[config.mk]
export PLATFORM = asap7
export DESIGN_NAME = hello_world_tx
export DESIGN_NICKNAME = d
export VERILOG_FILES = /design/src/rtl/hello_world_tx.sv
export SDC_FILE = /design/constraint.sdc
export NUM_CORES = 1
export LEC_CHECK = 0
export ABC_AREA = 1
export BUFFER_PORTS_ARGS = -buffer_cell BUFx2_ASAP7_75t_R
export CORE_MARGIN = 1
export CORE_UTILIZATION = 59
export CORNER = TC
export DETAILED_ROUTE_END_ITERATION = 10
export HOLD_SLACK_MARGIN = 6.0
export PLACE_DENSITY = 0.89
export RECOVER_POWER = 50
export SYNTH_ARGS = -nofsm -noshare
export SYNTH_HDL_FRONTEND = slang
export SYNTH_SLANG_ARGS = --single-unit
[constraint.sdc]
# times in ps, capacitances in fF
create_clock -name clk -period 380 [get_ports clk]
set_input_delay 76 -clock clk [delete_from_list [all_inputs] [get_ports clk]]
set_output_delay 76 -clock clk [all_outputs]
set_load 0.5 [all_outputs]
[src/rtl/hello_world_tx.sv]
// hello_world_tx: sends the fixed text "hello world!\n" as 8N1 UART frames
// on tx, one message per accepted start request (or once after reset when
// AUTO_START is set). byte_strobe/byte_out expose the character being framed.
module hello_world_tx #(
    parameter int CLKS_PER_BIT = 8,
    parameter bit AUTO_START   = 1'b0
) (
    input  logic       clk,
    input  logic       rst_n,
    input  logic       start,
    output logic       tx,
    output logic       busy,
    output logic       done,
    output logic       byte_strobe,
    output logic [7:0] byte_out
);

    // Baud counter wide enough for CLKS_PER_BIT-1; guarded so a bad
    // parameter reaches the elaboration check below instead of a zero width.
    localparam int CW = (CLKS_PER_BIT >= 2) ? $clog2(CLKS_PER_BIT) : 1;
    localparam logic [CW-1:0] BAUD_LAST = CW'(CLKS_PER_BIT - 1);
    localparam logic [3:0]    LAST_IDX  = 4'd12;

    generate
        if (CLKS_PER_BIT < 2) begin : g_bad_clks_per_bit
            $error("hello_world_tx: CLKS_PER_BIT must be >= 2");
        end
    endgenerate

    typedef enum logic [1:0] {
        IDLE,
        START,
        DATA,
        STOP
    } state_t;

    state_t        state;
    state_t        state_n;
    logic [CW-1:0] baud_cnt;
    logic [2:0]    bit_cnt;
    logic [3:0]    idx;
    logic [3:0]    idx_n;
    logic [7:0]    byte_q;
    logic          done_q;
    logic          auto_pend;
    logic          bit_end;
    logic          go;

    function automatic logic [7:0] rom_byte(input logic [3:0] i);
        logic [7:0] c;
        case (i)
            4'd0:    c = 8'h68; // h
            4'd1:    c = 8'h65; // e
            4'd2:    c = 8'h6C; // l
            4'd3:    c = 8'h6C; // l
            4'd4:    c = 8'h6F; // o
            4'd5:    c = 8'h20; // space
            4'd6:    c = 8'h77; // w
            4'd7:    c = 8'h6F; // o
            4'd8:    c = 8'h72; // r
            4'd9:    c = 8'h6C; // l
            4'd10:   c = 8'h64; // d
            4'd11:   c = 8'h21; // !
            4'd12:   c = 8'h0A; // newline
            default: c = 8'h00;
        endcase
        return c;
    endfunction

    assign bit_end = (baud_cnt == BAUD_LAST);
    // The done cycle is already IDLE, so start is masked there: a request
    // is only accepted from the cycle after done onwards.
    assign go      = (start | auto_pend) & ~done_q;

    // State register and message index
    always_ff @(posedge clk or negedge rst_n) begin
        if (!rst_n) begin
            state <= IDLE;
            idx   <= '0;
        end else begin
            state <= state_n;
            idx   <= idx_n;
        end
    end

    // Next-state and next-index selection
    always_comb begin
        state_n = state;
        idx_n   = idx;
        case (state)
            IDLE: begin
                if (go) begin
                    state_n = START;
                    idx_n   = '0;
                end
            end
            START: begin
                if (bit_end) state_n = DATA;
            end
            DATA: begin
                if (bit_end && bit_cnt == 3'd7) state_n = STOP;
            end
            STOP: begin
                if (bit_end) begin
                    if (idx == LAST_IDX) begin
                        state_n = IDLE;
                        idx_n   = '0;
                    end else begin
                        state_n = START;
                        idx_n   = idx + 4'd1;
                    end
                end
            end
            default: begin
                state_n = IDLE;
                idx_n   = '0;
            end
        endcase
    end

    // Baud/bit counters, framed byte, done pulse and auto-start one-shot
    always_ff @(posedge clk or negedge rst_n) begin
        if (!rst_n) begin
            baud_cnt  <= '0;
            bit_cnt   <= '0;
            byte_q    <= '0;
            done_q    <= 1'b0;
            auto_pend <= AUTO_START;
        end else begin
            if (state == IDLE || bit_end) baud_cnt <= '0;
            else                          baud_cnt <= baud_cnt + CW'(1);

            if (state != DATA)  bit_cnt <= '0;
            else if (bit_end)   bit_cnt <= (bit_cnt == 3'd7) ? 3'd0 : bit_cnt + 3'd1;

            if (state_n == START && state != START) byte_q <= rom_byte(idx_n);

            done_q    <= (state == STOP) && bit_end && (idx == LAST_IDX);
            auto_pend <= 1'b0;
        end
    end

    // Line level and status outputs decoded from state
    always_comb begin
        tx          = 1'b1;
        busy        = (state != IDLE);
        byte_strobe = (state == START) && (baud_cnt == '0);
        case (state)
            IDLE:    tx = 1'b1;
            START:   tx = 1'b0;
            DATA:    tx = byte_q[bit_cnt];
            STOP:    tx = 1'b1;
            default: tx = 1'b1;
        endcase
    end

    assign done     = done_q;
    assign byte_out = byte_q;

endmodule

==> results of run 1 <==
==> metal layers <==
layer  track usage (%)  wire [um]  part of all wire, %
M2                14.2        115                   32
M3                17.3        211                   60
M4                1.57         19                  5.4
M5                1.59          8                  2.3
M6                   0          0                    0
M7                   0          0                    0
==> cells in the mapped netlist, types with 2 or more instances <==
| master | n |
|---|---|
| AND4x1_ASAP7_75t_R | 2 |
| AOI21x1_ASAP7_75t_R | 16 |
| DFFASRHQNx1_ASAP7_75t_R | 20 |
| INVx1_ASAP7_75t_R | 24 |
| OR2x2_ASAP7_75t_R | 2 |
| NAND2x1_ASAP7_75t_R | 22 |
| NOR2x2_ASAP7_75t_R | 5 |
| INVx3_ASAP7_75t_R | 2 |
| AO21x1_ASAP7_75t_R | 12 |
| BUFx3_ASAP7_75t_R | 3 |
| AND2x2_ASAP7_75t_R | 6 |
| NOR2x1_ASAP7_75t_R | 14 |
| OAI21x1_ASAP7_75t_R | 13 |
| OR3x1_ASAP7_75t_R | 2 |
| AND3x1_ASAP7_75t_R | 10 |
| NAND2x2_ASAP7_75t_R | 4 |
==> through the flow <==
stage               setup slack [ps]  util (%)  total power, mW  area, sq um
global placement                50.9      67.7            0.182         24.1
finish                          28.6      68.1            0.210         24.3
floorplan                       78.7         -            0.163         22.3
global route                    18.8      68.1            0.219         24.3
CTS                             29.2      68.6            0.213         24.4
detailed placement              46.9      67.7            0.184         24.1
==> layout by cell type, fill, tap and decap left out <==
master                   count
DFFASRHQNx1_ASAP7_75t_R     20
OR3x1_ASAP7_75t_R            2
INVx3_ASAP7_75t_R            3
AOI22x1_ASAP7_75t_R          1
INVx5_ASAP7_75t_R            1
AND2x2_ASAP7_75t_R           6
AOI21x1_ASAP7_75t_R         16
BUFx2_ASAP7_75t_R           16
NAND2x2_ASAP7_75t_R          4
XNOR2x2_ASAP7_75t_R          1
NOR2x2_ASAP7_75t_R           5
NOR3x1_ASAP7_75t_R           2
AND3x1_ASAP7_75t_R          10
TIEHIx1_ASAP7_75t_R         20
XOR2x2_ASAP7_75t_R           1
AOI211x1_ASAP7_75t_R         1
INVx1_ASAP7_75t_R           25
TIELOx1_ASAP7_75t_R          1
OAI21x1_ASAP7_75t_R         13
OR2x2_ASAP7_75t_R            2
INVx4_ASAP7_75t_R            1
AO21x1_ASAP7_75t_R          12
NAND2x1_ASAP7_75t_R         22
NOR2x1_ASAP7_75t_R          14
AND4x1_ASAP7_75t_R           2
==> logic make-up (layout without fill, tap and decap cells) <==
logic type | Yosys count | after routing | share of synthesized area, %
AO/OA/AOI/OAI | 43 | 43 | 22.1
XOR/XNOR | 2 | 2 | 1.49
buffers and inverters | 34 | 46 | 8.81
flip-flops | 20 | 20 | 35.3
other | 2 | 21 | 0.407
AND/OR/NAND/NOR | 69 | 69 | 31.9
==> layout make-up <==
class	count	area, sq um	area share [%]
Tie cell	21	0.919	3.79
Sequential cell	20	7.58	31.3
Tap cell	44	1.28	5.29
Clock buffer	3	0.219	0.901
Timing Repair Buffer	13	0.948	3.91
Inverter	29	1.43	5.89
Clock inverter	1	0.0729	0.300
Multi-Input combinational cell	114	11.8	48.7
==> sequential cells by signal, indices dropped and copies added, names as in the netlist <==
name / count
baud_cnt: 3
byte_out: 7
state: 2
bit_cnt: 3
done: 1
idx: 4
==> path summary, 6_finish.rpt <==
kind                                               from                       to  cells after the start
min in group clk                byte_out[5]$_DFFE_PN0P_  byte_out[5]$_DFFE_PN0P_                      1
worst min register to register  byte_out[5]$_DFFE_PN0P_  byte_out[5]$_DFFE_PN0P_                      1
worst max-delay path             bit_cnt[0]$_DFFE_PN0P_                       tx                      6
worst max register to register    baud_cnt[0]$_DFF_PN0_  byte_out[1]$_DFFE_PN0P_                      8
worst min-delay path                              rst_n   bit_cnt[1]$_DFFE_PN0P_                      1
max in group asynchronous                         rst_n         idx[1]$_DFF_PN0_                      1
==> report_power, final <==
group          switching, mW  internal, mW  total, mW
registers             0.0182        0.0633     0.0815
logic                 0.0560        0.0429     0.0989
clock network         0.0207       0.00931     0.0301
total                 0.0949         0.115      0.210
==> implementation parameters, run 1 <==
Parameter                              Value

Run status
  Status ... completed

Clock network
  Root buf cell ... BUFx2_ASAP7_75t_R
  H-tree level count ... 1
  Clock Sink Count ... 20
  Number of resized instances in the post-cts repair step ... 0
  Worst-skew pair later-pin latency ... 48 ps
  Setup Buffers After CTS ... 0
  Cts bufs inserted ... 3
  Clock Pin Slew Worst Setup and Hold Paths ... between 30 and 40 ps
  CTS hold repair buffers ... 0
  Clock tree from TritonCTS ... done
  Buffer levels on the longest clock path ... 2

Synthesis
  Post-synthesis cell type count ... 29
  Instance count of the mapped netlist ... 170
  Top cell type's share of synthesized area ... a little over a third
  Yosys synthesis warning count ... 1
  Top area cells in the synthesized netlist ... DFFASRHQNx1_ASAP7_75t_R 35%, NAND2x1_ASAP7_75t_R 8.9%, AOI21x1_ASAP7_75t_R 8.7%
  Flop and latch count out of synthesis ... 20
  Primary flip-flop cell chosen by synthesis mapping ... DFFASRHQNx1_ASAP7_75t_R
  Part of the Yosys area used for sequential elements ... between 30% and 40%
  Largest area contributor in the netlist ... DFFASRHQNx1_ASAP7_75t_R
  Mean instance size in the synthesized netlist ... around 0.13 sq um
  Mapped Area ... approximately 22 sq um
  Async set-reset flop share out of synthesis ... 100%

Route
  Number of DRC violations after detailed routing ... 0
  Iteration-0 DRC count of the detailed router ... 19
  Number of nets with antenna violations after detailed routing ... 0
  Number of optimization iterations in the first detailed-route pass ... 2
  Total detailed-routing wirelength ... around 350 um
  DR WL/cell ... 1.44 um
  Via Count ... between 1000 and 1500
  Routed vias/inst ... roughly 6.0

STA
  Part of the cycle the worst path needs ... 92.5%
  Final hold violation count ... 0
  Worst Skew ... 4.87 ps
  Fmax ... ~2.8 GHz
  Slew Viols, Final ... 0
  Fin crit period ... between 300 and 400 ps
  Setup repair after global routing missed its margin ... false
  Post-route setup TNS ... 0 ps
  Final number of setup-violating endpoints ... 0
  Max-slew headroom ... roughly 68%
  Slew @ Worst Pin ... about 100 ps
  Hold slack final ... ~30 ps

Global routing
  Number of global-route vias before repair ... around 1400
  Global-route usage over all layers ... roughly 7.2%
  Pin count of the biggest net entering global routing ... 21
  Overall overflow remaining after global route ... 0
  Global-route wire length before repair ... 609 um

Die
  Die X-Extent ... about 8.0 um
  Initial Utilization ... about three fifths
  Die ar. ... about 65 sq um
  Total core area ... about 36 sq um
  Std-Cell Rows ... 22
  Y dimension of the die ... approximately 8.0 um
  Number of placed I/O pins ... 15

Worst setup path
  Critical path's top delay family ... flip-flops
  Largest fanout on the critical path ... 6
  CP Class ... flop to output pin
  Arrival time at the worst endpoint ... around 280 ps
  Worst reg-to-reg setup slack ... roughly 52 ps
  Sum of buffers and inverters on the critical path ... 2
  Cell occurring most often along the worst timing path ... AO21x1_ASAP7_75t_R
  Cell at the slowest stage of the critical path ... DFFASRHQNx1_ASAP7_75t_R
  Crit end category ... output pin
  Required time of the worst setup path ... 304 ps
  Critical path startpoint category ... flop
  Slowest stage delay, CP ... slightly below 90 ps
  Cells along the critical path ... INVx1 -> AO21x1 -> AO21x1 -> AND3x1 -> AOI211x1 -> BUFx2

Finish
  Fill cells ... ~180
  N_diodes ... 0
  Post-layout net count ... around 200
  Non-filler cells, final ... around 250
  Fraction of layout instances using a drive strength above 1 ... around 20%
  Area growth from synthesis to layout ... 12.8%

Place
  Final HPWL DP ... approximately 290 um
  Placed cell count ... between 200 and 250
  Port bufs ... 13
  Global placer's final weighted congestion ... approximately 0.49

Power
  Leakage ... between 15 and 20 nW
  Power density of the placed cells ... ~8700 nW/um^2
  Worst supply voltage drop on vdd ... just over 0.003 V

Hold path
  Class of the tightest hold or removal check ... primary input to async pin

Job
  Maxcap violations ... 0
(Power assumes the default switching activity.)
==> run 2, diff against run 1 <==
--- a/config.mk
+++ b/config.mk
@@ -13,7 +13,7 @@
 export DETAILED_ROUTE_END_ITERATION = 10
 export HOLD_SLACK_MARGIN = 6.0
 export PLACE_DENSITY = 0.89
-export RECOVER_POWER = 50
+export RECOVER_POWER = 100
 export SYNTH_ARGS = -nofsm -noshare
 export SYNTH_HDL_FRONTEND = slang
 export SYNTH_SLANG_ARGS = --single-unit
==> run 2 against run 1 <==
Net effect:
- first-iteration DRC count fell by 32%
- critical endpoint unchanged
- largest power group unchanged
- total power fell by 1.4%
- combinational power decreased by 2%
- clock power about the same
- critical path depth unchanged
- final area decreased by 0.84%
==> implementation parameters, run 2 (same netlist as run 1, synthesis figures left out) <==
Parameter                              Value

Run status
  Status ... completed

STA
  Final number of setup-violating endpoints ... 0 (unchanged)
  Fmax ... 2.85 GHz (about the same)
  Post-route setup TNS ... 0 ps (unchanged)
  Final hold violation count ... 0 (unchanged)
  Setup repair after global routing missed its margin ... false
  Worst Skew ... 5.08 ps (+0.207 ps)
  Part of the cycle the worst path needs ... 92.5% (about the same)
  Fin crit period ... 351 ps (-0.0181 ps)
  Slew Viols, Final ... 0 (unchanged)
  Max-slew headroom ... 67.6% (-0.078 points)
  Slew @ Worst Pin ... 104 ps (+0.250 ps)

Worst setup path
  CP Class ... flop to output pin
  Reg2reg path depth ... 8 (unchanged)
  Start point of the critical path ... bit_cnt[0]$_DFFE_PN0P_
  Endpoint of the worst register-to-register path ... byte_out[3]$_DFFE_PN0P_
  Arrival time at the worst endpoint ... 275 ps (about the same)
  Required time of the worst setup path ... 304 ps (about the same)
  Destination of the critical timing path ... tx
  Startpoint of the worst-slack reg-to-reg timing path ... baud_cnt[0]$_DFF_PN0_
  Crit end category ... output pin
  Largest fanout on the critical path ... 6 (unchanged)
  Worst reg-to-reg setup slack ... 31 ps (-22 ps)
  Critical path startpoint category ... flop

Job
  Maxcap violations ... 0 (unchanged)

Clock network
  H-tree level count ... 1 (unchanged)
  Number of resized instances in the post-cts repair step ... 0 (unchanged)
  Worst-skew pair later-pin latency ... 48 ps (about the same)
  Clock Sink Count ... 20 (unchanged)
  Clock tree from TritonCTS ... done
  Clock Pin Slew Worst Setup and Hold Paths ... 39 ps (about the same)
  Setup Buffers After CTS ... 0 (unchanged)
  CTS hold repair buffers ... 0 (unchanged)
  Buffer levels on the longest clock path ... 2 (unchanged)
  Root buf cell ... BUFx2_ASAP7_75t_R
  Cts bufs inserted ... 3 (unchanged)

Finish
  Area of the multi-input gates ... 11.6 sq um (-1.5%)
  Post-layout net count ... 205 (unchanged)
  Total area of sequential cells ... 7.58 sq um (unchanged)
  Fin util ... 67.6% (-0.57 points)
  Area growth from synthesis to layout ... 11.9%
  Fill cells ... 184 (+0.55%)
  N_diodes ... 0 (unchanged)
  Largest register FFs ... 7 (unchanged)
  Finished layout cell area ... 24.1 sq um (-0.84%)
  Fraction of layout instances using a drive strength above 1 ... 17.9% (-2.0 points)
  Most frequent standard cell in the layout excluding fill and tap cells ... INVx1_ASAP7_75t_R
  Commonest cells after routing, fill and taps aside ... 26 x INVx1_ASAP7_75t_R, 25 x NAND2x1_ASAP7_75t_R, 20 x DFFASRHQNx1_ASAP7_75t_R, 20 x TIEHIx1_ASAP7_75t_R

Power
  Net switching power of the design ... 93.1 uW (-1.9%)
  Leakage ... 17.1 nW (-1.5%)
  Internal portion of total power ... 114 uW (-0.91%)
  Proportion of power drawn by combinational gates ... 46.7% (-0.3 points)
  Worst supply voltage drop on vdd ... 0.00302 V (-0.51%)
  Sequential fraction of design power ... 38.8% (about the same)
  Sw Ratio ... 44.9% (-0.25 points)
  Clock power frac ... 14.5% (+0.2 points)
  Overall power consumption ... 208 uW (-1.4%)
  Power density of the placed cells ... 8630 nW/um^2 (-0.52%)

Global routing
  Pin count of the biggest net entering global routing ... 21 (unchanged)
  Number of global-route vias before repair ... 1439 (unchanged)
  Overall overflow remaining after global route ... 0 (unchanged)
  Global-route usage over all layers ... 7.20% (unchanged)
  Global-route wire length before repair ... 609 um (unchanged)

Place
  DP Area ... 24.1 sq um (unchanged)
  Port bufs ... 13 (unchanged)
  Global placer's final weighted congestion ... 0.493 (unchanged)
  Final HPWL DP ... 288 um (unchanged)

Route
  Via Count ... 1463 (-0.68%)
  Number of nets with antenna violations after detailed routing ... 0 (unchanged)
  Number of optimization iterations in the first detailed-route pass ... 2 (unchanged)
  Total detailed-routing wirelength ... 352 um (-0.56%)
  DR WL/cell ... 1.44 um (-0.56%)
  Routed vias/inst ... 5.97 (-0.68%)
  Iteration-0 DRC count of the detailed router ... 13 (-6)
  Number of DRC violations after detailed routing ... 0 (unchanged)

Die
  Initial Utilization ... 60.4% (unchanged)
  Std-Cell Rows ... 22 (unchanged)
  Number of placed I/O pins ... 15 (unchanged)
  Die ar. ... 64.6 sq um (unchanged)
  Die X-Extent ... 8.04 um (unchanged)
  Y dimension of the die ... 8.04 um (unchanged)
  Total core area ... 35.6 sq um (unchanged)

Hold path
  Class of the tightest hold or removal check ... primary input to async pin
-- run 2: worst min path at each step --
stage	startpoint	end	slack, ps	cells past startpoint
after floorplan	rst_n	baud_cnt[0]$_DFF_PN0_	55	0
after detailed placement	byte_out[5]$_DFFE_PN0P_	byte_out[5]$_DFFE_PN0P_	63	1
after CTS	rst_n	bit_cnt[1]$_DFFE_PN0P_	32	1
final	rst_n	bit_cnt[1]$_DFFE_PN0P_	30	1
after global routing	rst_n	bit_cnt[0]$_DFFE_PN0P_	33	1
after global placement	byte_out[5]$_DFFE_PN0P_	byte_out[5]$_DFFE_PN0P_	62	1
-- run 2: routing by layer --
layer / share of wire, % / up-vias / wire length, um / GRT usage (%)
M2: 34 / 817 / 118 / 14.2
M3: 59 / 56 / 207 / 17.3
M7: 0 / - / 0 / 0
M1: - / 577 / - / -
M4: 5.1 / 13 / 18 / 1.57
M6: 0 / 0 / 0 / 0
M5: 2.3 / 0 / 8 / 1.59
-- run 2: area by class of cell --
type | count | area share [%]
multi-input combinational | 114 | 48.4
sequential | 20 | 31.5
inverter | 29 | 5.82
tap | 44 | 5.33
timing repair buffer | 13 | 3.94
tie | 21 | 3.82
clock buffer | 3 | 0.909
clock inverter | 1 | 0.303
-- run 2: worst max-delay path, cell delays in order, from the launching register on --
cell	delay [ps]
DFFASRHQNx1_ASAP7_75t_R	88
INVx1_ASAP7_75t_R	35
AO21x1_ASAP7_75t_R	30
AO21x1_ASAP7_75t_R	22
AND3x1_ASAP7_75t_R	17
AOI211x1_ASAP7_75t_R	13
BUFx2_ASAP7_75t_R	21
-- run 2: power by group through the flow --
stage	registers (mW)	clock network, mW	logic (mW)
3_5_place_dp	0.0849	0	0.0993
6_report	0.0806	0.0300	0.0970
2_1_floorplan	0.0828	0	0.0805
3_3_place_gp	0.0844	0	0.0975
4_1_cts	0.0830	0.0305	0.0997
5_1_grt	0.0819	0.0318	0.103
-- run 2: metrics by stage --
step	hold WS [ps]	instances	setup slack, ps
finish	30.0	245	28.6
global placement	61.7	241	50.9
global route	32.5	245	16.2
floorplan	54.8	189	78.7
detailed placement	63.3	241	46.9
CTS	32.0	245	29.2
==> run 3, diff against run 2 <==
--- a/config.mk
+++ b/config.mk
@@ -6,13 +6,14 @@
 export NUM_CORES = 1
 export LEC_CHECK = 0
 export ABC_AREA = 1
-export BUFFER_PORTS_ARGS = -buffer_cell BUFx2_ASAP7_75t_R
 export CORE_MARGIN = 1
-export CORE_UTILIZATION = 59
+export CORE_UTILIZATION = 62
 export CORNER = TC
 export DETAILED_ROUTE_END_ITERATION = 10
+export DONT_BUFFER_PORTS = 1
+export GPL_ROUTABILITY_DRIVEN = 0
 export HOLD_SLACK_MARGIN = 6.0
-export PLACE_DENSITY = 0.89
+export PLACE_DENSITY = 0.88
 export RECOVER_POWER = 100
 export SYNTH_ARGS = -nofsm -noshare
 export SYNTH_HDL_FRONTEND = slang
==> run 3 against run 2 <==
Net effect:
- flip-flop and latch count unchanged
- sequential power about the same
- clock-buffer cell count stayed put
- hold slack better by 0.92 ps
- via count fell by 5.2%
- combinational power shrank 14%
- highest routed layer unchanged
==> implementation parameters, run 3 (same netlist as run 1, synthesis figures left out) <==
Parameter                              Value

Run status
  Status ... completed

Worst setup path
  Worst path depth ... 8 (+2)
  Critical path's top delay family ... simple AND/OR/NAND/NOR gates
  Start point of the critical path ... baud_cnt[0]$_DFF_PN0_
  Critical path startpoint category ... flop
  Cells along the critical path ... NOR3x1 -> NAND2x1 -> OAI21x1 -> NOR2x1 -> NOR2x1 -> NAND2x1 -> AOI21x1 -> AOI21x1
  Sum of buffers and inverters on the critical path ... 0 (-2)
  Arrival time at the worst endpoint ... 374 ps (+98 ps)
  Required time of the worst setup path ... 412 ps (+108 ps)
  CP Class ... flop to flop
  Worst reg-to-reg setup slack ... 38 ps (+8 ps)
  Endpoint of the worst register-to-register path ... byte_out[3]$_DFFE_PN0P_
  Slowest stage delay, CP ... 88 ps (about the same)
  Startpoint of the worst-slack reg-to-reg timing path ... baud_cnt[0]$_DFF_PN0_
  Crit end category ... flop
  Largest fanout on the critical path ... 7 (+1)
  Cell at the slowest stage of the critical path ... DFFASRHQNx1_ASAP7_75t_R
  Reg2reg path depth ... 8 (unchanged)
  Destination of the critical timing path ... byte_out[3]$_DFFE_PN0P_

Place
  Final HPWL DP ... 273 um (-4.9%)
  Worst slack after detailed placement ... 46.8 ps (-0.116 ps)
  Port bufs ... 0 (-13)

Finish
  Largest register FFs ... 7 (unchanged)
  Fraction of layout instances using a drive strength above 1 ... 12.2% (-5.7 points)
  Most frequent standard cell in the layout excluding fill and tap cells ... INVx1_ASAP7_75t_R
  Commonest cells after routing, fill and taps aside ... 26 x INVx1_ASAP7_75t_R, 25 x NAND2x1_ASAP7_75t_R, 20 x DFFASRHQNx1_ASAP7_75t_R, 20 x TIEHIx1_ASAP7_75t_R, 16 x AOI21x1_ASAP7_75t_R
  N_diodes ... 0 (unchanged)
  Post-layout net count ... 193 (-5.9%)
  Area growth from synthesis to layout ... 7.25%

Route
  DR WL/cell ... 1.51 um (+5.2%)
  Number of DRC violations after detailed routing ... 0 (unchanged)
  Number of nets with antenna violations after detailed routing ... 0 (unchanged)
  Iteration-0 DRC count of the detailed router ... 13 (unchanged)
  Routed vias/inst ... 6.00 (+0.55%)
  Number of optimization iterations in the first detailed-route pass ... 2 (unchanged)
  Via Count ... 1387 (-5.2%)
  Total detailed-routing wirelength ... 349 um (-0.85%)

STA
  Slew @ Worst Pin ... 106 ps (+2.21 ps)
  Slew Viols, Final ... 0 (unchanged)
  Part of the cycle the worst path needs ... 89.9% (-2.6 points)
  Fin crit period ... 342 ps (-9.75 ps)
  Min setup slack post-route ... 38.3 ps (+9.75 ps)
  Final number of setup-violating endpoints ... 0 (unchanged)
  Fmax ... 2.93 GHz (+2.9%)
  Final hold violation count ... 0 (unchanged)
  Setup repair after global routing missed its margin ... false
  Max-slew headroom ... 66.9% (-0.69 points)
  Worst Skew ... 4.44 ps (-0.640 ps)
  Post-route setup TNS ... 0 ps (unchanged)

Clock network
  Clock Sink Count ... 20 (unchanged)
  Root buf cell ... BUFx2_ASAP7_75t_R
  Cts bufs inserted ... 3 (unchanged)
  Clock tree from TritonCTS ... done
  Buffer levels on the longest clock path ... 2 (unchanged)
  Number of resized instances in the post-cts repair step ... 0 (unchanged)
  Clock Pin Slew Worst Setup and Hold Paths ... 38 ps (-2 ps)
  H-tree level count ... 1 (unchanged)
  Worst-skew pair later-pin latency ... 48 ps (about the same)
  Setup Buffers After CTS ... 0 (unchanged)

Power
  Overall power consumption ... 194 uW (-6.4%)
  Power density of the placed cells ... 8420 nW/um^2 (-2.4%)
  Worst supply voltage drop on vdd ... 0.00585 V (+94%)
  Leakage ... 15.9 nW (-7.0%)

Hold path
  Class of the tightest hold or removal check ... primary input to async pin

Global routing
  Overall overflow remaining after global route ... 0 (unchanged)
  Global-route wire length before repair ... 593 um (-2.6%)
  Number of global-route vias before repair ... 1389 (-3.5%)
  Pin count of the biggest net entering global routing ... 21 (unchanged)
  Global-route usage over all layers ... 7.59% (+0.39 points)

Die
  Die ar. ... 62.2 sq um (-3.6%)
  Std-Cell Rows ... 21 (-4.5%)
  Y dimension of the die ... 7.89 um (-1.8%)
  Total core area ... 33.1 sq um (-7.1%)
  Die X-Extent ... 7.89 um (-1.8%)
  Initial Utilization ... 65.0% (+4.6 points)
  Number of placed I/O pins ... 15 (unchanged)

Job
  Maxcap violations ... 0 (unchanged)
## run 3: cell count changes in the layout (fill, tap and decap cells not counted), sizes merged
cell / before / now
BUF: 16 / 4
## run 3: metrics by stage
stage	hold slack [ps]	std cells	cell area (sq um)	util [%]
after floorplan	54.8	189	22.3	-
after global placement	55.2	226	23.1	69.9
after detailed placement	55.2	226	23.1	69.9
after CTS	31.0	231	23.5	71.0
after global routing	30.1	231	23.1	69.8
final	30.9	231	23.1	69.8
## run 3: cell type report
class | instances | area (sq um)
Fill cell | 172 | 10.0
Sequential cell | 20 | 7.58
Tap cell | 42 | 1.22
Clock inverter | 1 | 0.0729
Clock buffer | 3 | 0.219
Multi-Input combinational cell | 114 | 11.6
Inverter | 29 | 1.40
Timing Repair Buffer | 1 | 0.0729
Tie cell | 21 | 0.919
## run 3: report_power, final
group / switching [mW] / internal, mW / leakage [nW]
logic: 0.0510 / 0.0326 / 12.4
clock network: 0.0207 / 0.00931 / 0.281
registers: 0.0172 / 0.0633 / 3.16
total: 0.0889 / 0.105 / 15.9
## run 3: repair_timing
item / 4_1_cts / 5_1_grt
setup endpoints to repair: 0 / 0
hold buffers: 1 / 0
endpoints found under the hold margin: 20 / 0
## run 3: worst reg2reg max path, delay by kind of cell, from the launching register on
kind / cells / stage delay [ps]
AO/OA/AOI/OAI: 3 / 45
flip-flops: 1 / 88
AND/OR/NAND/NOR: 5 / 192
## run 3: how the worst min path moves through the flow
stage	endpoint	slack [ps]	depth (start not counted)
after detailed placement	baud_cnt[1]$_DFF_PN0_	55	0
after CTS	state[1]$_DFF_PN0_	31	1
after floorplan	baud_cnt[0]$_DFF_PN0_	55	0
after global routing	baud_cnt[0]$_DFF_PN0_	30	1
after global placement	baud_cnt[0]$_DFF_PN0_	55	0
final	bit_cnt[2]$_DFFE_PN0P_	31	1
## run 3: routing by layer
layer	vias to the layer above	wire length (um)	global-route usage, %
M1	553	-	-
M2	751	121	15.7
M3	67	194	17.3
M4	16	22	1.46
M5	0	11	2.16
M6	0	0	0
M7	-	0	0
